## src/rtl/sr_flag_arbiter.sv

```systemverilog
// Round-robin arbiter that shares one SR latch between N requesters and drives fixed-width s/r pulses.
// Optional feature: define SR_ARB_SKIP_REDUNDANT_EN to skip pulses that would not change the flag.
module sr_flag_arbiter #(
  parameter int unsigned N       = 4,
  parameter int unsigned PULSE_W = 2
) (
  input  logic                 clk,
  input  logic                 rst,
  input  logic [N-1:0]         set_req,
  input  logic [N-1:0]         clr_req,
  output logic [N-1:0]         ack,
  output logic [N-1:0]         err,
  output logic                 s,
  output logic                 r,
  output logic                 q_track,
  output logic                 busy,
  output logic [$clog2(N)-1:0] gnt_id
);

  localparam int unsigned IW = $clog2(N);
  localparam int unsigned CW = 4;

  typedef enum logic [1:0] {
    IDLE    = 2'd0,
    PULSE   = 2'd1,
    RECOVER = 2'd2
  } state_t;

  state_t          state, state_n;
  logic [CW-1:0]   cnt, cnt_n;
  logic            op_set, op_set_n;
  logic [IW-1:0]   ptr, ptr_n;
  logic [IW-1:0]   gnt_n;
  logic            q_n, s_n, r_n, busy_n;
  logic [N-1:0]    ack_n, err_n;

  logic [N-1:0]    pend;
  logic            found;
  logic [IW-1:0]   win;
  logic            win_set, win_clr, win_both;
  logic            redundant;
  logic [IW-1:0]   win_next;

  assign pend = set_req | clr_req;

  // First pending requester at or above ptr, wrapping modulo N.
  always_comb begin
    found = 1'b0;
    win   = '0;
    for (int unsigned k = 0; k < N; k++) begin
      if (!found && pend[IW'((32'(ptr) + k) % N)]) begin
        found = 1'b1;
        win   = IW'((32'(ptr) + k) % N);
      end
    end
  end

  assign win_set  = set_req[win];
  assign win_clr  = clr_req[win];
  assign win_both = win_set & win_clr;
  assign win_next = (win == IW'(N - 1)) ? '0 : win + IW'(1);

`ifdef SR_ARB_SKIP_REDUNDANT_EN
  // A pulse that would leave the latch unchanged is acknowledged without driving s/r.
  assign redundant = !win_both && ((win_set && q_track) || (win_clr && !q_track));
`else
  assign redundant = 1'b0;
`endif

  function automatic logic [N-1:0] onehot(input logic [IW-1:0] idx);
    logic [N-1:0] v;
    v = '0;
    v[idx] = 1'b1;
    return v;
  endfunction

  // State and registered-output register.
  always_ff @(posedge clk) begin
    if (rst) begin
      state   <= IDLE;
      cnt     <= '0;
      op_set  <= 1'b0;
      ptr     <= '0;
      gnt_id  <= '0;
      q_track <= 1'b0;
      s       <= 1'b0;
      r       <= 1'b0;
      ack     <= '0;
      err     <= '0;
      busy    <= 1'b0;
    end else begin
      state   <= state_n;
      cnt     <= cnt_n;
      op_set  <= op_set_n;
      ptr     <= ptr_n;
      gnt_id  <= gnt_n;
      q_track <= q_n;
      s       <= s_n;
      r       <= r_n;
      ack     <= ack_n;
      err     <= err_n;
      busy    <= busy_n;
    end
  end

  // Next-state and next-output logic; s/r/ack are computed one cycle ahead and registered.
  always_comb begin
    state_n  = state;
    cnt_n    = cnt;
    op_set_n = op_set;
    ptr_n    = ptr;
    gnt_n    = gnt_id;
    q_n      = q_track;
    s_n      = 1'b0;
    r_n      = 1'b0;
    ack_n    = '0;
    err_n    = '0;

    unique case (state)
      IDLE: begin
        if (found) begin
          gnt_n    = win;
          ptr_n    = win_next;
          op_set_n = win_set;
          if (win_both) begin
            state_n = RECOVER;
            ack_n   = onehot(win);
            err_n   = onehot(win);
          end else if (redundant) begin
            state_n = RECOVER;
            ack_n   = onehot(win);
          end else begin
            state_n = PULSE;
            cnt_n   = CW'(PULSE_W - 1);
            s_n     = win_set;
            r_n     = !win_set;
          end
        end
      end

      PULSE: begin
        if (cnt == '0) begin
          state_n = RECOVER;
          q_n     = op_set;
          ack_n   = onehot(gnt_id);
        end else begin
          cnt_n = cnt - CW'(1);
          s_n   = op_set;
          r_n   = !op_set;
        end
      end

      RECOVER: begin
        state_n = IDLE;
      end

      default: begin
        state_n = IDLE;
      end
    endcase

    busy_n = (state_n != IDLE);
  end

`ifndef SYNTHESIS
  // Latch-safety and handshake invariants.
  a_sr_exclusive: assert property (@(posedge clk) disable iff (rst) !(s && r));
  a_ack_onehot0:  assert property (@(posedge clk) disable iff (rst) $onehot0(ack));
  a_err_with_ack: assert property (@(posedge clk) disable iff (rst) (err & ~ack) == '0);
  a_quiet_idle:   assert property (@(posedge clk) disable iff (rst)
                                   (state != PULSE) |-> !(s || r));
`endif

endmodule

```

## config.mk

```make
export PLATFORM = ihp-sg13g2
export DESIGN_NAME = sr_flag_arbiter
export DESIGN_NICKNAME = d
export VERILOG_FILES = /design/src/rtl/sr_flag_arbiter.sv
export SDC_FILE = /design/constraint.sdc
export NUM_CORES = 1
export LEC_CHECK = 0
export ABC_AREA = 1
export ABC_CLOCK_PERIOD_IN_PS = 1900
export BUFFER_PORTS_ARGS = -buffer_cell sg13g2_buf_1
export CORE_MARGIN = 22
export CORE_UTILIZATION = 57
export CTS_CLUSTER_DIAMETER = 200
export DETAILED_ROUTE_END_ITERATION = 8
export PLACE_DENSITY = 0.86
export SYNTH_ARGS = -nofsm -noshare
export SYNTH_HDL_FRONTEND = slang
export SYNTH_SLANG_ARGS = --single-unit
```

## constraint.sdc

```tcl
create_clock -name clk -period 1.9 [get_ports clk]
set_clock_uncertainty 0.05 [all_clocks]
set_input_delay 0.095 -clock clk [delete_from_list [all_inputs] [get_ports clk]]
set_output_delay 0.095 -clock clk [all_outputs]
set_load 0.05 [all_outputs]
```

## Word level (Yosys, flattened, before mapping)

Cells that the tools add are included.
Widths: inputs -> output; s select.

| storage, ports and cells | value |
|---|---|
| bits in registers | 23 |
| bits of input ports | 10 |
| output and inout bits | 14 |
| word-level logic and storage cells | 95 |

| operators by class | value |
|---|---|
| $add $sub $neg | 5 |
| $lt $le $gt $ge | 8 |
| eq/ne operators | 5 |
| multiplexer cells | 45 |
| bitwise operators | 3 |
| reductions and logical operators | 18 |

Operators with widths:

| operator | number |
|---|---|
| $mux 4 | 6 |
| $lt 2x3->1 const B | 6 |
| $mux 1 | 18 |
| $mux 2 | 8 |
| $pmux 4 s2 | 2 |
| $bmux 1 s2 | 6 |
| $ne 2x2->1 const B | 3 |
| $logic_and 1x1->1 | 5 |
| $logic_not 1->1 | 5 |
| $add 2x1->2 const B | 2 |
| $add 2x2->2 const B | 2 |
| $demux 1 s2 | 2 |
| $ge 2x1->1 const B | 2 |
| $logic_not 4->1 | 1 |
| $or 4x4->4 | 1 |
| $pmux 1 s2 | 2 |
| $pmux 2 s2 | 1 |
| $reduce_and 2->1 | 2 |
| $reduce_and 4->1 | 1 |
| $reduce_bool 2->1 | 2 |
| $sub 4x1->4 const B | 1 |
| $eq 2x1->1 const B | 1 |
| $eq 2x2->1 const B | 1 |
| $logic_not 2->1 | 1 |
| other kinds (3) | 3 |

## Depth between registers and ports, before layout

Gate-level depths: netlist of the first run.

| logic depth | value |
|---|---|
| depth in word-level cells | 20 |
| depth in mapped cells | 18 |
| mapped depth without buffers | 18 |

## Worst setup path before layout of the first run

Ideal clock, no wire load.

| timing | value |
|---|---|
| path type | flip-flop to flip-flop |
| start point | register ptr[0] |
| end point | register err[1] |
| setup time | 139 ps |
| arrival time | 1327 ps |
| required time | 1711 ps |
| path slack | 384 ps |
| cell stages (with the launch flop) | 13 |
| path buffers | 1 |
| clock period less this slack | 1516 ps |
| path through | dfrbpq_1 buf_16 xor2_1 nand3_1 nand2_1 nand2_1 nand3_1 nand2_2 nor3_1 nor2_1 nand2_2 nand4_1 nor3_1 |

| between the ends | value |
|---|---|
| cells in the longest elaborated chain, start to end | 18 |
| elaborated cells on any way between the ends | 37 |
| those cells by class | add/sub (3); order compare (2); mux (24); bitwise (1); reduce/logical (7) |

Ends and longest elaborated chain:

| what | line | RTL |
|---|---|---|
| start: declaration | 32 | `logic [IW-1:0] ptr, ptr_n;` |
| start signal: assignment | 95 | `ptr <= ptr_n;` |
| parallel branches: the longest is 17 deep, another holds $lt 2x3->1 | - |  |
| $mux 4 (*) | 121 | `if (found) begin` |
| end signal: assignment | 101 | `err <= err_n;` |
| end: declaration | 12 | `output logic [N-1:0] err,` |

Every way passes the cells marked *. The select of a mux whose other input is x is not followed.
A chain may end at the register's enable or synchronous reset.

## Final worst setup path of the first run

| timing | value |
|---|---|
| start point | register ptr[0] |
| end point | register busy |

| between the ends | value |
|---|---|
| cells in the longest elaborated chain, start to end | 19 |
| elaborated cells on any way between the ends | 34 |
| those cells by class | add/sub (3); mux (23); bitwise (1); reduce/logical (7) |

Ends and longest elaborated chain:

| what | line | RTL |
|---|---|---|
| parallel branches: the longest is 16 deep, another holds $add 2x1->2 | - |  |
| $mux 2 (*) | 121 |  |
| $pmux 2 s2 (*) | 119 | `unique case (state)` |
| $reduce_bool 2->1 (*) | 162 | `busy_n = (state_n != IDLE);` |
| end signal: assignment | 102 | `busy <= busy_n;` |
| end: declaration | 16 | `output logic busy,` |

Marked as above.

==> flow_metrics.tcl, run 1 <==
set metrics [dict create \
    hp-class "input port to flop" \
    fmax_mhz 584.1 \
    drv_fanout 0 \
    h-tree-depth 2 \
    n_antenna_cell 0 \
    period_share_pct 90.11 \
    switching_share_pct 39.44 \
    finalHoldViolations 0 \
    routed_wl_microns 4336 \
    clock_power_share_pct 7.7 \
    cts_tree "done" \
    gp_congestion 0.5178 \
    netlist_area_sq_um 2566 \
    grt_pass1_wl_microns 7200 \
    hold_slack_ns 0.1574 \
    multi_input_area_sq_um 1257 \
    end_kind "flop" \
    worst_pin_slew_ns 0.3075 \
    dieArea_sq_um 12340 \
    setup.worst_path.start_class "flop" \
    drc 0 \
    vdd_drop_max_mv 6.170 \
    pwr_density_cell_nw_per_um2 670.7 \
    dr_total_vias 1294 \
    port_buffers 23 \
    worst_path_most_repeated_cell "nand2_2" \
    grt_pass1_vias 1284 \
    period_needed_ns 1.712 \
    regArea_sq_um 1129 \
    grt_start_max_net_pins 9 \
    yosys_warnings 1 \
    yosysUniqueCellTypes 21 \
    seqPwrFrac_pct 45.3 \
    areaGrowthSynthToFinish_pct 16.34 \
    viasPerCell 5.115 \
    grt_antenna_before_repair 0 \
    ys_seq_area_share_pct 43.92 \
    drive_gt1_share_pct 11.46 \
    cp_top_family "simple AND/OR/NAND/NOR gates" \
    switchingPower_mw 0.7896 \
    place_hpwl_microns 3571 \
    insertion_delay_ns 0.20 \
    slew_headroom_pct 87.74 \
    setup_viol 0 \
    cts_root_buf "buf_2" \
    ys_ff_latch 23 \
    grt_overflow 0 \
    placementRows 17 \
    die_h_microns 111.1 \
    n_fill_cell 236 \
    dpl_cell_area_sq_um 2876 \
    dp.cells 244 \
    die_w_microns 111.1 \
    io_pins 24 \
    crit_type "flop to flop" \
    p_total_mw 2.002 \
    ant_nets 0 \
    path_cells "buf_2 -> nand2_1 -> nand2_2 -> inv_1 -> nor2_2 -> nand4_1 -> nor2b_2 -> nand2_2 -> nor2b_1 -> nor2_1 -> nand2_2 -> nand2_1 -> nand2_2 -> nand2_2 -> nand2_1 -> nand2b_1" \
    syn_avg_cell_area_sq_um 13.09 \
    num_tap_cells 0 \
    drt_pre_antenna_iters 4 \
    status "complete, no violations" \
    path_max_fanout 6 \
    core_sq_um 4287 \
    cts.clk_slew.worst_paths_ns 0.07 \
    cpPeakStageDelay_ns 0.24 \
    intPower_mw 1.212 \
    syn_inst 196 \
    setup-tns-final_ns 0 \
    cts.path.max_buffers 2 \
    wire_per_inst_microns 17.14 \
    slew_violations 0 \
    cap_violations 0 \
    worst-path-buf-inv 2 \
    crit_slowest_cell "dfrbpq_2" \
    start_util_pct 59.84 \
    comb_power_share_pct 47.0 \
    numClockSinks 23 \
    grt_use_total_pct 5.146 \
    p_leak_nw 90.22 \
    stdcell_count 253 \
    layout.nets 264 \
    crit_required_ns 1.93 \
    drt-initial-drc-count 74 \
    design_area_sq_um 2985 \
    cts_made_buffers 5 \
    rsz0062_at_grt "no" \
    arrival_ns 1.75 \
]
-- registers in the layout, summed over array words and instances, names as in the netlist, 2 cells and up --
name / cells
ack: 4
cnt: 4
err: 4
gnt_id: 2
ptr: 2
state: 2
-- worst reg2reg max path: stages, from the launching register on --
cell and delay, ns:
dfrbpq_2 0.24, buf_2 0.13, nand2_1 0.07, nand2_2 0.06
inv_1 0.05, nor2_2 0.06, nand4_1 0.13, nor2b_2 0.15
nand2_2 0.06, nor2b_1 0.04, nor2_1 0.11, nand2_2 0.08
nand2_1 0.06, nand2_2 0.08, nand2_2 0.07, nand2_1 0.09
nand2b_1 0.06
-- layout by cell type (no fill, tap or decap), types with 3 or more instances in the layout --
cell type / netlist / final
nand2b_1: 4 / 4
tiehi: 1 / 23
nor2_1: 22 / 22
buf_2: 0 / 7
nand2_2: 11 / 12
nand3_1: 13 / 13
o21ai_1: 7 / 7
inv_1: 25 / 26
nor3_2: 1 / 3
dfrbpq_1: 23 / 22
nand2_1: 45 / 44
nor2_2: 3 / 3
a21oi_1: 16 / 16
nor2b_1: 7 / 6
buf_1: 1 / 28
nor3_1: 10 / 8
-- synth_stat cells --
cell	instances	area [sq um]
a21oi_1	16	145.2
buf_1	1	7.258
buf_16	1	45.36
dfrbpq_1	23	1127
inv_1	25	136.1
inv_2	1	7.258
nand2_1	45	326.6
nand2_2	11	119.8
nand2b_1	4	36.29
nand3_1	13	117.9
nand4_1	2	21.77
nor2_1	22	159.7
nor2_2	3	32.66
nor2b_1	7	63.50
nor2b_2	1	12.70
nor3_1	10	90.72
nor3_2	1	16.33
o21ai_1	7	63.50
tiehi	1	7.258
xnor2_1	1	14.52
xor2_1	1	14.52
-- timing repair --
action,in CTS,in global routing
gates resized for setup,0,7
setup buffers,0,2
hold buffers,1,0
setup endpoints to repair,0,13
endpoints found under the hold margin,1,0
-- layer usage --
layer / wire length (microns) / global-route usage, %
Metal4: 76 / 0
Metal3: 1859 / 7.461
Metal5: 0 / 0
Metal2: 2401 / 13.97
-- path summary, 6_finish.rpt --
kind	from	to	slack (ns)	cells after the start
setup / recovery	ptr[0]$_SDFFE_PP0P_	busy$_SDFF_PP0_	0.19	16
hold reg to reg	op_set$_SDFFE_PP0P_	q_track$_SDFFE_PP0P_	0.28	2
setup reg to reg	ptr[0]$_SDFFE_PP0P_	busy$_SDFF_PP0_	0.19	16
hold / removal	clr_req[2]	ack[2]$_SDFF_PP0_	0.16	4
-- cells by family (layout without fill, tap and decap cells) --
logic type	after synthesis	after routing	share of synthesized area, %
AO/OA/AOI/OAI	23	23	8.133
flip-flops	23	23	43.92
other	1	23	0.2829
AND/OR/NAND/NOR	119	119	38.90
XOR/XNOR	2	2	1.132
buffers and inverters	28	63	7.638
-- power groups by stage --
stage          Clock, mW  Combinational (mW)  Sequential, mW
2_1_floorplan          0               0.619            1.02
3_3_place_gp           0               0.891           0.918
3_5_place_dp           0               0.903           0.921
4_1_cts            0.156               0.908           0.907
5_1_grt            0.170                1.05           0.917
6_report           0.153               0.941           0.907
-- through the flow --
| stage | util (%) | setup slack [ns] |
|---|---|---|
| final | 69.61 | 0.1879 |
| after global routing | 69.61 | 0.0005460 |
| after CTS | 68.64 | 0.04941 |
| after detailed placement | 67.08 | 0.09157 |
| after global placement | 67.08 | 0.1383 |
| after floorplan | - | 0.3844 |
-- area by class of cell --
class                           count  share of cell area [%]
Clock inverter                      1                  0.1824
Clock buffer                        5                   1.520
Inverter                           26                   4.802
Tie cell                           23                   5.593
Multi-Input combinational cell    144                   42.13
Timing Repair Buffer               31                   7.964
Sequential cell                    23                   37.81
Note: power is estimated with default switching activity, not from simulation.
==> run 2, diff against run 1 <==
--- a/config.mk
+++ b/config.mk
@@ -12,7 +12,7 @@
 export CORE_UTILIZATION = 57
 export CTS_CLUSTER_DIAMETER = 200
 export DETAILED_ROUTE_END_ITERATION = 8
-export PLACE_DENSITY = 0.86
+export PLACE_DENSITY = 0.85
 export SYNTH_ARGS = -nofsm -noshare
 export SYNTH_HDL_FRONTEND = slang
 export SYNTH_SLANG_ARGS = --single-unit
==> run 2 against run 1 <==
Register-to-register slack worse by 0.04 ns. Via count is 1.9% higher. Core utilization is 0.085 points higher. Hold slack worse by 0.010 ns. Die area stayed put. Wire length is 1.8% higher. Combinational power is 0.4% higher. Critical path depth is 1 lower. Critical endpoint is now cnt[3]$_SDFFE_PP0P_.
==> flow_metrics.tcl, run 2 (synthesis gave the netlist of run 1 again) <==
set metrics [dict create \
    dr_total_vias 1318 \
    setup_viol 0 \
    grt_pass1_vias 1248 \
    grt_overflow 0 \
    slew_violations 0 \
    num_tap_cells 0 \
    cts_made_buffers 5 \
    numClockSinks 23 \
    regArea_sq_um 1129 \
    vdd_drop_max_mv 8.532 \
    ant_nets 0 \
    hold_start "clr_req[1]" \
    start_util_pct 59.84 \
    reg_top3 "ack (4), cnt (4), err (4)" \
    worst_pin_slew_ns 0.2985 \
    period_needed_ns 1.751 \
    slew_headroom_pct 88.09 \
    setup_ws_ns 0.1489 \
    design_area_sq_um 2988 \
    layout_common_cells "nand2_1, buf_1, inv_1, tiehi, dfrbpq_1" \
    routed_wl_microns 4415 \
    regToRegSetupSlack_ns 0.15 \
    die_w_microns 111.1 \
    grt_use_total_pct 5.256 \
    fmax_mhz 571.1 \
    insertion_delay_ns 0.20 \
    dp.cells 244 \
    grt_start_max_net_pins 9 \
    cts.path.max_buffers 2 \
    crit_required_ns 1.93 \
    path_cells "buf_4 -> nor3_1 -> nor2_1 -> nand2_1 -> nand2_1 -> nand3_1 -> buf_1 -> nor3_2 -> nor2_1 -> nand2_2 -> nand2_1 -> nand2_2 -> nand2_2 -> nand2_1 -> nor2b_1" \
    gp_congestion 0.5076 \
    final_common_cell "nand2_1" \
    r2r_end "cnt[3]$_SDFFE_PP0P_" \
    cts.clk_slew.worst_paths_ns 0.07 \
    hold_slack_ns 0.1471 \
    min_path_cells 5 \
    drt_pre_antenna_iters 4 \
    end_kind "flop" \
    die_h_microns 111.1 \
    place_hpwl_microns 3623 \
    cts_tree "done" \
    grt_pass1_wl_microns 7214 \
    gr-usage-metal4_pct 0 \
    n_antenna_cell 0 \
    rsz0062_at_grt "yes" \
    pwr_density_cell_nw_per_um2 670.0 \
    status "complete, no violations" \
    drt-initial-drc-count 63 \
    global_route.usage.metal2_pct 14.48 \
    grtUsagemetal3_pct 7.461 \
    drive_gt1_share_pct 11.07 \
    r2r-start "ptr[0]$_SDFFE_PP0P_" \
    multi_input_area_sq_um 1257 \
    worst-path-buf-inv 2 \
    hold-path-endpoint "ack[1]$_SDFF_PP0_" \
    drc 0 \
    path_max_fanout 8 \
    cpPeakStageDelay_ns 0.23 \
    hp-class "input port to flop" \
    cts_root_buf "buf_2" \
    h-tree-depth 2 \
    p_leak_nw 89.13 \
    reg2reg_depth 15 \
    crit_slowest_cell "dfrbpq_2" \
    pre_cts_slack_ns 0.1381 \
    cp_top_family "simple AND/OR/NAND/NOR gates" \
    top_usage_layer "Metal2" \
    arrival_ns 1.78 \
    worst_path_most_repeated_cell "nand2_1" \
    stdcell_count 253 \
    viasPerCell 5.209 \
    io_pins 24 \
    areaGrowthSynthToFinish_pct 16.48 \
    dpl_cell_area_sq_um 2878 \
    crit_type "flop to flop" \
    layout.nets 264 \
    finalHoldViolations 0 \
    crit_cells 15 \
    core_sq_um 4287 \
    port_buffers 23 \
    placementRows 17 \
    n_fill_cell 242 \
    setup.worst_path.start_class "flop" \
    drv_fanout 0 \
    period_share_pct 92.16 \
    grt_antenna_before_repair 0 \
    dieArea_sq_um 12340 \
    cap_violations 0 \
    wire_per_inst_microns 17.45 \
]
## run 2: worst reg2reg max path, delay by kind of cell (launching register included)
| family | cells | stage delay (ns) |
|---|---|---|
| DFF | 1 | 0.23 |
| and+or+nand+nor | 13 | 1.11 |
| buffers and inverters | 2 | 0.25 |
## run 2: stage by stage
step                        TNS, ns  util, %  power [mW]
final                             0    69.70       2.002
after detailed placement          0    67.12       1.822
after CTS                         0    68.68       1.971
after global placement            0    67.12       1.805
after global routing      -0.002552    69.70       2.141
after floorplan                   0        -       1.642
## run 2: report_power, final
part           switching (mW)  internal, mW
Sequential             0.0483         0.858
Combinational           0.640         0.305
Clock                  0.0971        0.0543
Total                   0.785          1.22
## run 2: final cells by class
class                   count  area share, %
clock buffers               5          1.518
inverters                  26          4.797
repair buffers             31          8.075
flip-flops and latches     23          37.77
multi-input cells         144          42.08
tie cells                  23          5.586
clock inverters             1         0.1821
## run 2: per-layer routing
layer	vias up	wire length, microns
Metal2	573	2524
Metal1	728	-
Metal3	17	1834
Metal5	-	0
Metal4	0	55
## run 2: timing repair
item                       in CTS  in global routing
hold buffers                    1                  0
setup endpoints to repair       0                 10
setup buffers                   0                  2
gates resized for setup         0                  6
hold endpoints to repair        1                  0
## run 2: worst max-delay path by stage
stage	from	end
floorplan	ptr[0]$_SDFFE_PP0P_	err[1]$_SDFF_PP0_
global placement	ptr[0]$_SDFFE_PP0P_	cnt[3]$_SDFFE_PP0P_
detailed placement	ptr[0]$_SDFFE_PP0P_	err[1]$_SDFF_PP0_
CTS	ptr[0]$_SDFFE_PP0P_	err[1]$_SDFF_PP0_
global route	ptr[0]$_SDFFE_PP0P_	cnt[3]$_SDFFE_PP0P_
finish	ptr[0]$_SDFFE_PP0P_	cnt[3]$_SDFFE_PP0P_
